[src/rtl/i2c_regbank_pkg.sv]
// Shared types and constants for the I2C/host register bank arbiter.
package i2c_regbank_pkg;

    localparam int unsigned DEFAULT_DEPTH = 16;
    // Addresses below this limit are read-only from I2C when write protection is built in.
    localparam int unsigned WPROT_LIMIT   = 4;

    typedef enum logic [1:0] {
        StIdle,
        StI2cWr,
        StI2cRd,
        StHost
    } arb_state_e;

    function automatic logic addr_in_range(input logic [7:0] addr, input int unsigned depth);
        return {24'd0, addr} < depth;
    endfunction

endpackage

[src/rtl/i2c_regbank_arbiter_if.sv]
// Bus bundle between the I2C slave front-end, the host and the register bank arbiter.
import i2c_regbank_pkg::*;

interface i2c_regbank_arbiter_if #(
    parameter int unsigned HOST_AW = $clog2(DEFAULT_DEPTH)
);
    logic               i2c_rw;
    logic [7:0]         i2c_addr;
    logic               i2c_wen;
    logic [7:0]         i2c_wdata;
    logic               i2c_rdata_used;
    logic [7:0]         i2c_rdata;
    logic               host_req;
    logic               host_we;
    logic [HOST_AW-1:0] host_addr;
    logic [7:0]         host_wdata;
    logic               host_gnt;
    logic [7:0]         host_rdata;
    logic               host_rvalid;
    logic               ovf;

    modport slave (
        input  i2c_rw, i2c_addr, i2c_wen, i2c_wdata, i2c_rdata_used,
        input  host_req, host_we, host_addr, host_wdata,
        output i2c_rdata, host_gnt, host_rdata, host_rvalid, ovf
    );

    modport master (
        output i2c_rw, i2c_addr, i2c_wen, i2c_wdata, i2c_rdata_used,
        output host_req, host_we, host_addr, host_wdata,
        input  i2c_rdata, host_gnt, host_rdata, host_rvalid, ovf
    );

endinterface

[src/rtl/regbank_sp.sv]
// Single-port byte register bank: one access per cycle, synchronous write, registered read.
module regbank_sp #(
    parameter int unsigned DEPTH = 16,
    parameter int unsigned AW    = 4
) (
    input  logic          clk,
    input  logic          rst,
    input  logic          en,
    input  logic          we,
    input  logic [AW-1:0] addr,
    input  logic [7:0]    wdata,
    output logic [7:0]    rdata
);

    logic [7:0] mem [DEPTH];

    always_ff @(posedge clk or posedge rst) begin
        if (rst) begin
            for (int i = 0; i < int'(DEPTH); i++) begin
                mem[i] <= 8'h00;
            end
            rdata <= 8'h00;
        end else if (en) begin
            if (we) begin
                mem[addr] <= wdata;
            end else begin
                rdata <= mem[addr];
            end
        end
    end

endmodule

[src/rtl/i2c_regbank_arbiter.sv]
// Arbitrates one single-port register bank between an I2C slave and a host port.
// Build option: define I2C_REGBANK_WPROT_EN to make the low addresses read-only from I2C.
module i2c_regbank_arbiter
    import i2c_regbank_pkg::*;
#(
    parameter int unsigned DEPTH   = DEFAULT_DEPTH,
    parameter int unsigned HOST_AW = $clog2(DEPTH)
) (
    input logic                  clk,
    input logic                  rst,
    i2c_regbank_arbiter_if.slave bus
);

    arb_state_e state_q, state_d;
    logic       last_host_q, last_host_d;

    logic       pend_q, pend_d;
    logic [7:0] pend_addr_q, pend_addr_d;
    logic [7:0] pend_data_q, pend_data_d;
    logic       ovf_q, ovf_d;
    logic       host_pend_q, host_pend_d;

    logic       stale_q, stale_d;
    logic [7:0] fetch_addr_q, fetch_addr_d;
    logic       fill_q, fill_oor_q;
    logic [7:0] i2c_rdata_q, i2c_rdata_int;
    logic       rvalid_q;

    logic               bank_en, bank_we;
    logic [HOST_AW-1:0] bank_addr;
    logic [7:0]         bank_wdata, bank_rdata;

    logic i2c_in_range, pend_in_range, fetch_in_range, pend_wprot;
    logic wr_hit, wr_rq, rd_rq, host_rq, drain;
    logic unused_rw;

    assign unused_rw      = bus.i2c_rw;
    assign i2c_in_range   = addr_in_range(bus.i2c_addr, DEPTH);
    assign pend_in_range  = addr_in_range(pend_addr_q, DEPTH);
    assign fetch_in_range = addr_in_range(fetch_addr_q, DEPTH);

`ifdef I2C_REGBANK_WPROT_EN
    assign pend_wprot = {24'd0, pend_addr_q} < WPROT_LIMIT;
`else
    assign pend_wprot = 1'b0;
`endif

    // Bank port is owned by whichever slot is active this cycle.
    always_comb begin
        bank_en    = 1'b0;
        bank_we    = 1'b0;
        bank_addr  = bus.host_addr;
        bank_wdata = bus.host_wdata;
        unique case (state_q)
            StI2cWr: begin
                bank_addr  = pend_addr_q[HOST_AW-1:0];
                bank_wdata = pend_data_q;
                bank_en    = pend_in_range & ~pend_wprot;
                bank_we    = pend_in_range & ~pend_wprot;
            end
            StI2cRd: begin
                bank_addr = bus.i2c_addr[HOST_AW-1:0];
                bank_en   = i2c_in_range;
            end
            StHost: begin
                bank_en = 1'b1;
                bank_we = bus.host_we;
            end
            default: ;
        endcase
    end

    assign wr_hit = bank_we & fetch_in_range & (bank_addr == fetch_addr_q[HOST_AW-1:0]);

    // Pending I2C write buffer; a write arriving while it is full and not draining is lost.
    always_comb begin
        drain       = (state_q == StI2cWr);
        pend_d      = pend_q & ~drain;
        pend_addr_d = pend_addr_q;
        pend_data_d = pend_data_q;
        ovf_d       = ovf_q;
        if (bus.i2c_wen) begin
            if (pend_d) begin
                ovf_d = 1'b1;
            end else begin
                pend_d      = 1'b1;
                pend_addr_d = bus.i2c_addr;
                pend_data_d = bus.i2c_wdata;
            end
        end
        host_pend_d = bus.host_req & (state_q != StHost);
    end

    // Slot scheduling for the next cycle; requests are judged as they stand after this slot.
    always_comb begin
        fetch_addr_d = fetch_addr_q;
        if (state_q == StI2cRd) begin
            fetch_addr_d = bus.i2c_addr;
            stale_d      = bus.i2c_rdata_used;
        end else begin
            stale_d = stale_q | (bus.i2c_addr != fetch_addr_q) | bus.i2c_rdata_used | wr_hit;
        end

        wr_rq   = pend_q & (state_q != StI2cWr);
        host_rq = host_pend_q & (state_q != StHost);
        rd_rq   = stale_d;

        state_d     = StIdle;
        last_host_d = last_host_q;
        if (wr_rq) begin
            state_d = StI2cWr;
        end else if (rd_rq && (!host_rq || last_host_q)) begin
            state_d     = StI2cRd;
            last_host_d = 1'b0;
        end else if (host_rq) begin
            state_d     = StHost;
            last_host_d = 1'b1;
        end
    end

    // The registered bank read lands one cycle after an I2C_RD slot; pass it straight through.
    assign i2c_rdata_int = fill_q ? (fill_oor_q ? 8'h00 : bank_rdata) : i2c_rdata_q;

    always_ff @(posedge clk or posedge rst) begin
        if (rst) begin
            state_q      <= StIdle;
            last_host_q  <= 1'b0;
            pend_q       <= 1'b0;
            pend_addr_q  <= 8'h00;
            pend_data_q  <= 8'h00;
            ovf_q        <= 1'b0;
            host_pend_q  <= 1'b0;
            stale_q      <= 1'b1;
            fetch_addr_q <= 8'h00;
            fill_q       <= 1'b0;
            fill_oor_q   <= 1'b0;
            i2c_rdata_q  <= 8'h00;
            rvalid_q     <= 1'b0;
        end else begin
            state_q      <= state_d;
            last_host_q  <= last_host_d;
            pend_q       <= pend_d;
            pend_addr_q  <= pend_addr_d;
            pend_data_q  <= pend_data_d;
            ovf_q        <= ovf_d;
            host_pend_q  <= host_pend_d;
            stale_q      <= stale_d;
            fetch_addr_q <= fetch_addr_d;
            fill_q       <= (state_q == StI2cRd);
            fill_oor_q   <= ~i2c_in_range;
            i2c_rdata_q  <= i2c_rdata_int;
            rvalid_q     <= (state_q == StHost) & ~bus.host_we;
        end
    end

    regbank_sp #(
        .DEPTH (DEPTH),
        .AW    (HOST_AW)
    ) u_bank (
        .clk   (clk),
        .rst   (rst),
        .en    (bank_en),
        .we    (bank_we),
        .addr  (bank_addr),
        .wdata (bank_wdata),
        .rdata (bank_rdata)
    );

    assign bus.i2c_rdata   = i2c_rdata_int;
    assign bus.host_gnt    = (state_q == StHost);
    assign bus.host_rdata  = bank_rdata;
    assign bus.host_rvalid = rvalid_q;
    assign bus.ovf         = ovf_q;

endmodule

[src/flat_wrapper.sv]
// flat-port wrapper written by rule: the top's interface ports become plain ports
module i2c_regbank_arbiter_flat import i2c_regbank_pkg::*;
#(
    parameter int unsigned DEPTH   = DEFAULT_DEPTH,
    parameter int unsigned HOST_AW = $clog2(DEPTH)
)
  (clk, rst, bus_i2c_rw, bus_i2c_addr, bus_i2c_wen, bus_i2c_wdata, bus_i2c_rdata_used, bus_host_req, bus_host_we, bus_host_addr, bus_host_wdata, bus_i2c_rdata, bus_host_gnt, bus_host_rdata, bus_host_rvalid, bus_ovf);
  i2c_regbank_arbiter_if #(.HOST_AW(HOST_AW)) bus_i ();
  input logic clk;
  input logic rst;
  input wire logic [$bits(bus_i.i2c_rw)-1:0] bus_i2c_rw;
  input wire logic [$bits(bus_i.i2c_addr)-1:0] bus_i2c_addr;
  input wire logic [$bits(bus_i.i2c_wen)-1:0] bus_i2c_wen;
  input wire logic [$bits(bus_i.i2c_wdata)-1:0] bus_i2c_wdata;
  input wire logic [$bits(bus_i.i2c_rdata_used)-1:0] bus_i2c_rdata_used;
  input wire logic [$bits(bus_i.host_req)-1:0] bus_host_req;
  input wire logic [$bits(bus_i.host_we)-1:0] bus_host_we;
  input wire logic [$bits(bus_i.host_addr)-1:0] bus_host_addr;
  input wire logic [$bits(bus_i.host_wdata)-1:0] bus_host_wdata;
  output wire logic [$bits(bus_i.i2c_rdata)-1:0] bus_i2c_rdata;
  output wire logic [$bits(bus_i.host_gnt)-1:0] bus_host_gnt;
  output wire logic [$bits(bus_i.host_rdata)-1:0] bus_host_rdata;
  output wire logic [$bits(bus_i.host_rvalid)-1:0] bus_host_rvalid;
  output wire logic [$bits(bus_i.ovf)-1:0] bus_ovf;
  assign bus_i.i2c_rw = bus_i2c_rw;
  assign bus_i.i2c_addr = bus_i2c_addr;
  assign bus_i.i2c_wen = bus_i2c_wen;
  assign bus_i.i2c_wdata = bus_i2c_wdata;
  assign bus_i.i2c_rdata_used = bus_i2c_rdata_used;
  assign bus_i.host_req = bus_host_req;
  assign bus_i.host_we = bus_host_we;
  assign bus_i.host_addr = bus_host_addr;
  assign bus_i.host_wdata = bus_host_wdata;
  assign bus_i2c_rdata = bus_i.i2c_rdata;
  assign bus_host_gnt = bus_i.host_gnt;
  assign bus_host_rdata = bus_i.host_rdata;
  assign bus_host_rvalid = bus_i.host_rvalid;
  assign bus_ovf = bus_i.ovf;
  i2c_regbank_arbiter #(.DEPTH(DEPTH), .HOST_AW(HOST_AW)) u_core (.clk(clk), .rst(rst), .bus(bus_i));
endmodule
[config.mk]
export PLATFORM = ihp-sg13g2
export DESIGN_NAME = i2c_regbank_arbiter_flat
export DESIGN_NICKNAME = d
export VERILOG_FILES = /design/src/rtl/i2c_regbank_pkg.sv /design/src/rtl/i2c_regbank_arbiter_if.sv /design/src/rtl/regbank_sp.sv /design/src/rtl/i2c_regbank_arbiter.sv /design/src/flat_wrapper.sv
export SDC_FILE = /design/constraint.sdc
export NUM_CORES = 1
export LEC_CHECK = 0
export ABC_AREA = 0
export BUFFER_PORTS_ARGS = -buffer_cell sg13g2_buf_2
export CAP_MARGIN = 20
export CORE_ASPECT_RATIO = 2
export CORE_MARGIN = 22
export CORE_UTILIZATION = 65
export CTS_CLUSTER_SIZE = 4
export DETAILED_ROUTE_END_ITERATION = 8
export MAX_ROUTING_LAYER = Metal4
export PLACE_DENSITY = 0.95
export SKIP_LAST_GASP = 1
export SLEW_MARGIN = 20
export SYNTH_ARGS = -nofsm -noshare
export SYNTH_HDL_FRONTEND = slang
export SYNTH_SLANG_ARGS = --single-unit
[constraint.sdc]
create_clock -name clk -period 10 [get_ports clk]
set_input_delay 0.5 -clock clk [delete_from_list [all_inputs] [get_ports clk]]
set_output_delay 0.5 -clock clk [all_outputs]
set_load 0.05 [all_outputs]
Word level (Yosys, flattened, before mapping):

Index checks and enable logic that the tools add are counted.

* bits in writable memories: 0
* output and inout bits: 19
* input port bits: 35
* logic and storage cells: 88
* memories: 0
* flip-flop bits (word level): 178
* bits in read-only memories: 0
* bits in latches: 0

* divide/modulo/power cells: 0
* shift operators: 0
* multiplexer cells: 19
* $add $sub $neg: 0
* reductions and logical operators: 10
* $lt $le $gt $ge: 5
* equality and inequality tests: 7
* multiply operators: 0
* bitwise logic cells: 17

Operators with widths (number)
* $bwmux 128: 1
* $mux 8: 6
* $bmux 8 s4: 1
* $demux 8 s4: 1
* $lt 8x5->1 const B: 3
* $reduce_and 2->1: 5
* $ne 8x8->1: 1
* $pmux 4 s2: 1
* $and 1x1->1: 7
* $mux 2: 3
* $not 1->1: 6
* $ge 5x5->1 const B: 1
* $lt 5x1->1 const B: 1
* $not 4->5: 1
* $eq 2x2->1 const B: 2
* $eq 4x4->1: 1
* $mux 1: 4
* $or 1x1->1: 3
* $pmux 1 s3: 1
* $eq 2x1->1 const B: 1
* $logic_and 1x1->1: 2
* $ne 2x1->1 const B: 1
* $ne 2x2->1 const B: 1
* $pmux 1 s2: 1
* other kinds (3): 3

Logic depth before layout (Yosys ltp):

Gate-level depths: netlist of the first run.

* word-level depth: 9
* depth in mapped cells: 12
* gate-level depth less buffers: 7

Cells and area by module:

From an unflattened synthesis of the first run, not the netlist that was laid out.

* cells, all modules: 619
* area total of the unflattened synthesis: 15390.6 sq um

By module, submodules not included
* regbank_sp: sequential area each 6662.5 sq um, times used 1, area each 11671.4 sq um, cells an instance 447
* i2c_regbank_arbiter: sequential area each 2057.5 sq um, times used 1, area each 3719.1 sq um, cells an instance 172

Worst setup path after synthesis of the first run:

No wires, ideal clock.

* path type: input port to flip-flop
* start: in bus_host_addr[0]
* end: reg u_core.u_bank.rdata[0]
* setup slack: 8278 ps
* stages: 8
* arrival time: 1584 ps
* buffers on the path: 2
* required time: 9862 ps
* library setup time: 138 ps
* path through: mux2_1 -> nor2b_1 -> a21oi_1 -> buf_2 -> buf_2 -> mux4_1 -> mux2_1 -> a221oi_1

* cells in the longest elaborated chain, start to end: 5

RTL lines
* start, declared: RTL line flat_wrapper.sv:18 `input wire logic [$bits(bus_i.host_addr)-1:0] bus_host_addr;`
* $pmux 4 s2: RTL line i2c_regbank_arbiter.sv:54 `unique case (state_q)`
* $not 4->5 (not written as such): RTL line regbank_sp.sv:27 `rdata <= mem[addr];`
* $bmux 8 s4: RTL line regbank_sp.sv:27
* $mux 8 (not written as such) (2 in series): RTL line regbank_sp.sv:27
* end signal, assigned: RTL line regbank_sp.sv:27
* end, declared: RTL line regbank_sp.sv:12 `output logic [7:0] rdata`

Every way passes these cells. The select of a mux whose other input is x is not followed.
A chain may end at the register's enable or synchronous reset.

Worst setup path after layout of the first run:

* start: reg u_core.state_q[1]
* end: reg u_core.u_bank.rdata[3]

* cells in the longest elaborated chain, start to end: 6
* elaborated cells between the ends (all ways): 12
* those cells by class: eq/ne: 3; mux: 6; bitwise: 2; reduce/logical: 1

RTL lines
* start, declared: RTL line i2c_regbank_arbiter.sv:14 `arb_state_e state_q, state_d;`
* start signal, assigned: RTL line i2c_regbank_arbiter.sv:126 `state_q <= StIdle;`
* start signal, assigned: RTL line i2c_regbank_arbiter.sv:140 `state_q <= state_d;`
* $eq 2x2->1 or $eq 2x1->1 (tied branches): RTL line i2c_regbank_arbiter.sv:54
* $pmux 4 s2: RTL line i2c_regbank_arbiter.sv:54
* $not 4->5 (not written as such): RTL line regbank_sp.sv:27
* $bmux 8 s4: RTL line regbank_sp.sv:27
* $mux 8 (not written as such) (2 in series): RTL line regbank_sp.sv:27

Parallel ways exist; a longest one is shown, timed or not. The select of a mux whose other input is x is not followed.

==> impl_metrics.tcl, run 1 <==
set metrics [dict create \
    status "finished, violations left" \
    num_vias 5964 \
    slew_headroom_pct 68.6 \
    drc 0 \
    core.rowCount 57 \
    hp-class "in2reg" \
    track_usage_pct 14.5 \
    yosysTopAreaCellShare_pct 56.0 \
    leakage_nw 531 \
    p_per_area_mw_per_mm2 175 \
    synth.most_common_cell "dfrbpq_1" \
    max_freq_mhz 339 \
    die_area_mm2 0.0403 \
    synthMuxAreaShare_pct 28.5 \
    ys_top_cells_by_count "178 x dfrbpq_1, 177 x mux2_1, 73 x inv_1" \
    antennaDiodeCount 0 \
    die_h_um 263 \
    metal4_usage_pct 2.21 \
    use_metal3_pct 13.0 \
    wl_per_cell_um 39.2 \
    worst_hold_slack_ns 0.285 \
    grt_max_degree 17 \
    cts_setup_buffers 0 \
    drt_first_pass_iters 5 \
    drv_fanout 1 \
    synth_comb_area_leader "multiplexers" \
    die_x_um 153 \
    critPathBufInv 4 \
    tns_ns 0 \
    h-tree-depth 5 \
    fin_crit_ns 2.95 \
    slew_viol_final 0 \
    synth_fp_nets 697 \
    seq_area_frac_synth_pct 56.0 \
    synth.largest_area_cell "dfrbpq_1" \
    end_kind "flop" \
    cp_cell_sequence "buf_1, mux2_1, nor2b_1, a21oi_1, buf_1, buf_1, buf_1, mux4_1, mux2_1, a221oi_1" \
    crit_fanout 8 \
    numCtsBuffers 49 \
    antenna_found_initial 0 \
    drtAntennaViolNets 0 \
    ir_drop_uv 1980 \
    fin_crit_sh_pct 29.5 \
    clkSinkCount 178 \
    syn_inst 662 \
    io_buffers 52 \
    grt_pass1_wl_mm 46.4 \
    worst_slew_pin_slew_ns 0.787 \
    netlist_area_mm2 0.0156 \
    hold_viol_final 0 \
    synth-compound-area-share_pct 2.70 \
    dpl.hpwl_mm 20.7 \
    synth_xor_area_share_pct 1.03 \
    syn_area_per_cell_um2 23.5 \
    cp.arrival_ns 3.17 \
    synth_ff_type "dfrbpq_1" \
    tritoncts "done" \
    first_iter_violations 475 \
    cap_violations 0 \
    grt.busiest_layer "Metal2" \
    cp_slowest_cell "buf_1" \
    wl_mm 30.8 \
    gp_congestion 0.669 \
    clkSlewWorstSetupHoldPaths_ns 0.03 \
    clock_path_buffers 3 \
    worstSetupStartpointType "flop" \
    cts_resized 0 \
    clkLatencyLatePin_ns 0.37 \
    synth_seq_cells 178 \
    io_pins 54 \
    crit_family "buffers and inverters" \
    fin_cells 785 \
    coreArea_mm2 0.0235 \
    initial_utilization_pct 66.3 \
    place_inst 722 \
    drive_above_1_share_pct 13.8 \
    crit_required_ns 10.22 \
    nFillCells 809 \
    gr-usage-metal2_pct 28.7 \
    finalSetupViolCount 0 \
    yosysUniqueCellTypes 32 \
    taps 0 \
    hold_buffers 0 \
    cp_slowest_stage_delay_ns 0.44 \
    area_growth_pct 12.5 \
    overflow 0 \
    yosysWarnings 1 \
    cts-root-buf "buf_8" \
    multi_input_area_mm2 0.00587 \
    num-nets-final 808 \
    rsz0062_at_grt "false" \
    finalClockSkew_ns 0.0110 \
    via_per_inst 7.60 \
    register_area_mm2 0.00872 \
    synth_area_leaders "dfrbpq_1 56%, mux2_1 21%, mux4_1 7.8%" \
    critical_path_class "reg2reg" \
    critPathMostFrequentCell "buf_1" \
    grt_pass1_vias 6014 \
    yosys.area_share.simple_pct 5.53 \
    failed_checks "max-fanout violations" \
]
## cells in the final DEF, fill, tap and decap left out, types with 6 or more instances in the layout
cell      count
xor2_1        9
and2_1       16
buf_16       16
buf_8        33
buf_1        62
mux4_1       32
a22oi_1       6
nand2b_1      9
a221oi_1     10
o21ai_1      14
dfrbpq_1    178
nand2_1      22
buf_2        52
inv_1        87
nor3_1       10
nor2_1       20
mux2_1      177
## worst reg2reg max path: stages, from the launching register on
cell,delay [ns]
dfrbpq_1,0.25
buf_1,0.24
mux2_1,0.23
nor2b_1,0.08
a21oi_1,0.11
buf_1,0.32
buf_1,0.43
buf_1,0.45
mux4_1,0.35
mux2_1,0.17
a221oi_1,0.16
## where the power goes
group | switching, mW | total, mW | internal (mW)
sequential | 0.115 | 1.45 | 1.33
combinational | 0.427 | 0.904 | 0.477
clock | 0.234 | 0.713 | 0.479
total | 0.777 | 3.07 | 2.29
## cell type report
cell class                      count  share of cell area, %
Clock buffer                       49                   8.59
Clock inverter                     14                  0.435
Inverter                           74                   2.37
Multi-Input combinational cell    356                   33.5
Sequential cell                   178                   49.8
Timing Repair Buffer              114                   5.26
## sequential cells by signal, indices dropped and copies added (netlist names)
register                count
u_core.state_q              2
u_core.u_bank.mem         128
u_core.pend_data_q          8
u_core.i2c_rdata_q          8
u_core.pend_addr_q          8
u_core.bus.host_rvalid      1
u_core.fetch_addr_q         8
u_core.bus.ovf              1
u_core.host_pend_q          1
u_core.fill_q               1
u_core.u_bank.rdata         8
u_core.last_host_q          1
u_core.fill_oor_q           1
u_core.pend_q               1
u_core.stale_q              1
## through the flow
| step | cell area (µm²) | power, mW | utilization (%) | worst slack [ns] |
|---|---|---|---|---|
| after floorplan | 15600 | 2.13 | - | 6.27 |
| after global placement | 15900 | 2.26 | 67.8 | 7.20 |
| after detailed placement | 15900 | 2.31 | 67.8 | 7.13 |
| after CTS | 17500 | 3.05 | 74.6 | 7.08 |
| after global routing | 17500 | 3.16 | 74.6 | 6.93 |
| final | 17500 | 3.07 | 74.6 | 7.05 |
## per-layer routing
| metal | vias up | share of wire, % | wire length (µm) |
|---|---|---|---|
| Metal5 | - | 0 | 0 |
| Metal4 | 0 | 8.7 | 2690 |
| Metal3 | 311 | 37 | 11300 |
| Metal2 | 2947 | 54 | 16700 |
| Metal1 | 2706 | - | - |
## logic make-up after synthesis
family	after synthesis
DFF	178
AOI/OAI and AO/OA	38
muxes	209
buffers and inverters	128
and+or+nand+nor	98
xor gates and xnor gates	11
## worst paths after layout
check | from | to | slack, ns | depth (start not counted)
setup reg to reg | u_core.state_q[1] | u_core.u_bank.rdata[3] | 7.05 | 10
max in group asynchronous | rst | u_core.fill_q | 8.30 | 7
hold / removal | bus_host_we | u_core.bus.host_rvalid | 0.29 | 2
setup / recovery | u_core.state_q[1] | u_core.u_bank.rdata[3] | 7.05 | 10
min in group asynchronous | rst | u_core.pend_addr_q[1] | 0.73 | 3
hold reg to reg | u_core.i2c_rdata_q[6] | u_core.i2c_rdata_q[6] | 0.31 | 2
Power figures use the tool's default switching activity.
==> run 2, diff against run 1 <==
CORE_UTILIZATION = 60   (was 65)
PLACE_DENSITY = 0.9   (was 0.95)
clock period = 3.1 ns   (was 10 ns; I/O delays follow)
==> run 2 against run 1 <==
Clock-buffer cell count unchanged. Clock skew shrank 0.00087 ns. The flow still finishes with violations (max-fanout violations). Via count fell by 2.0%. Largest power group unchanged. Setup slack got worse by 6.3 ns. Die area rose by 6.4%. Core utilization decreased by 5.5 points. Combinational power rose to 3.2 times the previous value. Total power rose to 3.2 times the previous value.
==> impl_metrics.tcl, run 2 (synthesis results as in run 1) <==
set metrics [dict create \
    final_util_pct 69.1 \
    cp.arrival_ns 2.58 \
    pwr-share-clk_pct 23.3 \
    first_iter_violations 379 \
    gp_congestion 0.662 \
    fin_crit_ns 2.33 \
    p_comb_share_pct 29.2 \
    clkLatencyLatePin_ns 0.38 \
    dpl.hpwl_mm 21.4 \
    rsz0062_at_grt "false" \
    hold_viol_final 0 \
    top_register "u_core.u_bank.mem" \
    num_vias 5843 \
    leakage_nw 658 \
    antenna_found_initial 0 \
    finalClockSkew_ns 0.0102 \
    slew_viol_final 0 \
    grt_max_degree 17 \
    clkSinkCount 178 \
    end_kind "flop" \
    cts-root-buf "buf_8" \
    mostFrequentLayoutCells "178 x dfrbpq_1, 177 x mux2_1, 86 x inv_1, 67 x buf_1, 53 x buf_2" \
    cp_cell_sequence "nand2b_2, inv_8, nor2_2, a221oi_1, nand2_2, nor2_1, mux2_1" \
    h-tree-depth 5 \
    hp-class "in2reg" \
    grt_pass1_wl_mm 45.3 \
    status "finished, violations left" \
    drv_fanout 1 \
    tns_ns 0 \
    cap_violations 0 \
    crit_family "simple AND/OR/NAND/NOR gates" \
    startpoint "u_core.state_q[1]" \
    tritoncts "done" \
    io_pins 54 \
    switching_power_mw 2.39 \
    die_area_mm2 0.0429 \
    max_freq_mhz 429 \
    overflow 0 \
    cts_resized 0 \
    cp_slowest_stage_delay_ns 0.54 \
    grt_pass1_vias 6001 \
    core.rowCount 60 \
    largest_register_ffs 128 \
    wl_per_cell_um 36.3 \
    numCtsBuffers 49 \
    register_area_mm2 0.00872 \
    antennaDiodeCount 0 \
    finalSetupViolCount 0 \
    cp_slowest_cell "a221oi_1" \
    io_buffers 52 \
    track_usage_pct 13.3 \
    p_per_area_mw_per_mm2 549 \
    r2r_start "u_core.state_q[1]" \
    failed_checks "max-fanout violations" \
    taps 0 \
    clock_path_buffers 3 \
    drt_first_pass_iters 5 \
    drtAntennaViolNets 0 \
    critPathBufInv 1 \
    drive_above_1_share_pct 13.6 \
    via_per_inst 7.24 \
    area_growth_pct 14.5 \
    switching_share_pct 24.4 \
    wl_mm 29.3 \
    crit_fanout 8 \
    slew_headroom_pct 73.3 \
    die_x_um 158 \
    coreArea_mm2 0.0258 \
    cts_setup_buffers 0 \
    crit_required_ns 3.35 \
    critical_path_class "reg2reg" \
    hold_buffers 16 \
    worstSetupStartpointType "flop" \
    multi_input_area_mm2 0.00587 \
    die_h_um 272 \
    initial_utilization_pct 60.3 \
    layout_commonest_cell "dfrbpq_1" \
    worst_slew_pin_slew_ns 0.668 \
    hold_start "bus_i2c_addr[2]" \
    fin_crit_sh_pct 75.3 \
    sequentialPowerShare_pct 47.5 \
    nFillCells 1003 \
    intPower_mw 7.39 \
    num-nets-final 830 \
    ir_drop_uv 10700 \
    clkSlewWorstSetupHoldPaths_ns 0.03 \
    drc 0 \
]
## run 2: changes by cell type in the layout (fill, tap and decap cells not counted)
cell | previous run | this run
inv_2 | 0 | 1
buf_1 | 62 | 67
buf_2 | 52 | 53
inv_1 | 87 | 86
dlygate4sd3_1 | 0 | 16
## run 2: per-stage QoR
stage	setup WS [ns]	hold WS, ns	cells	power (mW)	instance area, µm²
2_1_floorplan	1.20	0.211	662	6.83	15600
3_3_place_gp	0.896	0.276	728	7.30	16000
3_5_place_dp	0.805	0.278	728	7.45	16000
4_1_cts	0.771	0.0126	807	9.78	17800
5_1_grt	0.607	0.0170	807	10.1	17800
6_report	0.766	0.0189	807	9.79	17800
## run 2: layout make-up
class,count,share of cell area [%]
sequential,178,48.9
inverter,74,2.34
timing repair buffer,136,6.89
multi-input combinational,356,33.0
clock buffer,49,8.44
clock inverter,14,0.428
## run 2: path summary, 6_finish.rpt
check / endpoint / depth (start not counted) / slack, ns
worst min-delay path: u_core.pend_addr_q[2] / 2 / 0.02
min in group asynchronous: u_core.pend_data_q[4] / 3 / 0.18
max in group asynchronous: u_core.u_bank.mem[76] / 6 / 2.11
worst max register to register: u_core.u_bank.mem[82] / 7 / 0.77
worst max-delay path: u_core.u_bank.mem[82] / 7 / 0.77
worst min register to register: u_core.bus.ovf / 1 / 0.30
## run 2: power groups by stage
stage	sequential [mW]	clock, mW	combinational [mW]
2_1_floorplan	4.59	0	2.24
3_3_place_gp	4.62	0	2.68
3_5_place_dp	4.67	0	2.78
4_1_cts	4.65	2.28	2.84
5_1_grt	4.72	2.38	3.04
6_report	4.65	2.28	2.86
## run 2: worst register-to-register path: stages, from the launching register on
cell and delay, ns:
dfrbpq_1 0.29, nand2b_2 0.16, inv_8 0.05, nor2_2 0.04, a221oi_1 0.54, nand2_2 0.32, nor2_1 0.52, mux2_1 0.28
## run 2: per-layer routing
layer	GRT usage (%)	vias up	wire (µm)
Metal5	-	-	0
Metal4	1.26	0	2270
Metal3	12.1	265	10800
Metal2	26.8	2833	16200
Metal1	-	2745	-
==> run 3, diff against run 2 <==
clock period = 2.3 ns   (was 3.1 ns; I/O delays follow)
==> run 3 against run 2 <==
The flow still finishes with violations (max-fanout violations). Setup slack worse by 0.61 ns. Global-route usage up 0.64 points. Die area unchanged. Total power up 36%. Sequential share of layout area down 0.33 points. Highest routed layer unchanged.
==> impl_metrics.tcl, run 3 (synthesis results as in run 1) <==
set metrics [dict create \
    cp_cell_sequence "buf_1, mux2_1, nor2b_1, a21oi_1, buf_1, buf_2, mux4_1, mux2_1, a221oi_1" \
    taps 0 \
    endpoint "u_core.u_bank.rdata[0]" \
    die_x_um 158 \
    nFillCells 976 \
    multi_input_area_mm2 0.00587 \
    overflow 0 \
    drv_fanout 1 \
    finalClockSkew_ns 0.00898 \
    max_freq_mhz 466 \
    cp_slowest_stage_delay_ns 0.29 \
    cap_violations 0 \
    gp_congestion 0.668 \
    cts_setup_buffers 0 \
    finalSetupViolCount 0 \
    p_per_area_mw_per_mm2 742 \
    hp-class "in2async" \
    die_h_um 272 \
    coreArea_mm2 0.0258 \
    crit_cells 9 \
    ir_drop_uv 8900 \
    leakage_nw 655 \
    grt_pass1_vias 6087 \
    register_area_mm2 0.00872 \
    grt_pass1_wl_mm 47.5 \
    clkLatencyLatePin_ns 0.37 \
    regToRegSetupSlack_ns 0.15 \
    switching_power_mw 3.35 \
    pwr-share-clk_pct 23.2 \
    io_pins 54 \
    via_per_inst 7.57 \
    crit_family "buffers and inverters" \
    fin_crit_sh_pct 93.4 \
    slew_viol_final 0 \
    reg2reg_depth 9 \
    switching_share_pct 25.1 \
    hold_viol_final 0 \
    layout_commonest_cell "dfrbpq_1" \
    crit_fanout 8 \
    final_util_pct 69.5 \
    track_usage_pct 13.9 \
    crit_required_ns 2.52 \
    worstSetupStartpointType "flop" \
    fin_crit_ns 2.15 \
    core.rowCount 60 \
    worstReg2RegEnd "u_core.u_bank.rdata[0]" \
    end_kind "flop" \
    worst_slew_pin_slew_ns 0.592 \
    failed_checks "max-fanout violations" \
    drc 0 \
    drt_first_pass_iters 5 \
    startpoint "u_core.state_q[1]" \
    initial_utilization_pct 60.3 \
    num_vias 6209 \
    wl_mm 31.4 \
    critPathBufInv 3 \
    dpl.hpwl_mm 21.9 \
    cts-root-buf "buf_8" \
    area_growth_pct 15.3 \
    tritoncts "done" \
    intPower_mw 9.97 \
    numCtsBuffers 49 \
    h-tree-depth 5 \
    largest_register_ffs 128 \
    mostFrequentLayoutCells "178 x dfrbpq_1, 177 x mux2_1, 86 x inv_1, 77 x buf_1, 53 x buf_2" \
    sequentialPowerShare_pct 47.3 \
    cp.arrival_ns 2.36 \
    die_area_mm2 0.0429 \
    drtAntennaViolNets 0 \
    cp_slowest_cell "mux4_1" \
    antenna_found_initial 0 \
    first_iter_violations 566 \
    clkSinkCount 178 \
    num-nets-final 843 \
    r2r_start "u_core.state_q[1]" \
    rsz0062_at_grt "false" \
    drive_above_1_share_pct 13.4 \
    antennaDiodeCount 0 \
    status "finished, violations left" \
    grt_max_degree 17 \
    wl_per_cell_um 38.3 \
    slew_headroom_pct 76.4 \
    critical_path_class "reg2reg" \
    worst_hold_slack_ns 0.0120 \
    clkSlewWorstSetupHoldPaths_ns 0.03 \
    p_comb_share_pct 29.5 \
    tns_ns 0 \
    io_buffers 52 \
    top_register "u_core.u_bank.mem" \
    clock_path_buffers 3 \
]
[run 3: cell count changes in the layout (fill, tap and decap cells not counted), sizes merged]
cell / change
buf: +10
dlygate4sd3: +3
[run 3: per-stage QoR]
stage / area, µm² / setup slack [ns] / power (mW) / cells
final: 17900 / 0.152 / 13.3 / 820
after global routing: 17900 / 0.0212 / 13.7 / 820
after CTS: 17900 / 0.203 / 13.2 / 820
after detailed placement: 16000 / 0.226 / 10.0 / 738
after global placement: 16000 / 0.269 / 9.84 / 738
after floorplan: 15600 / 0.439 / 9.21 / 662
[run 3: area by class of cell]
class / count / area share [%]
clock inverter: 14 / 0.425
multi-input combinational: 356 / 32.7
inverter: 74 / 2.33
timing repair buffer: 149 / 7.53
sequential: 178 / 48.6
clock buffer: 49 / 8.38
[run 3: layer usage]
metal   track usage, %  wire length [µm]  share of wire (%)
Metal2            29.1             17700                 56
Metal3            12.4             11400                 36
Metal4           0.671              2310                7.4
Metal5               -                 0                  0
[run 3: power groups by stage]
| stage | Clock [mW] | Sequential [mW] | Combinational, mW |
|---|---|---|---|
| 2_1_floorplan | 0 | 6.19 | 3.02 |
| 3_3_place_gp | 0 | 6.23 | 3.61 |
| 3_5_place_dp | 0 | 6.30 | 3.74 |
| 4_1_cts | 3.08 | 6.29 | 3.87 |
| 5_1_grt | 3.21 | 6.38 | 4.13 |
| 6_report | 3.09 | 6.31 | 3.92 |
[run 3: how the worst min path moves through the flow]
stage	from	endpoint	cells after the start
finish	rst	u_core.fetch_addr_q[3]	2
global route	rst	u_core.fetch_addr_q[3]	2
CTS	rst	u_core.fetch_addr_q[3]	2
detailed placement	bus_host_we	u_core.bus.host_rvalid	2
global placement	bus_host_we	u_core.bus.host_rvalid	2
floorplan	bus_host_we	u_core.bus.host_rvalid	1
[run 3: what timing repair did]
action | in CTS | in global routing
endpoints found under the hold margin | 27 | 0
resized for setup | 0 | 0
hold buffers | 19 | 0
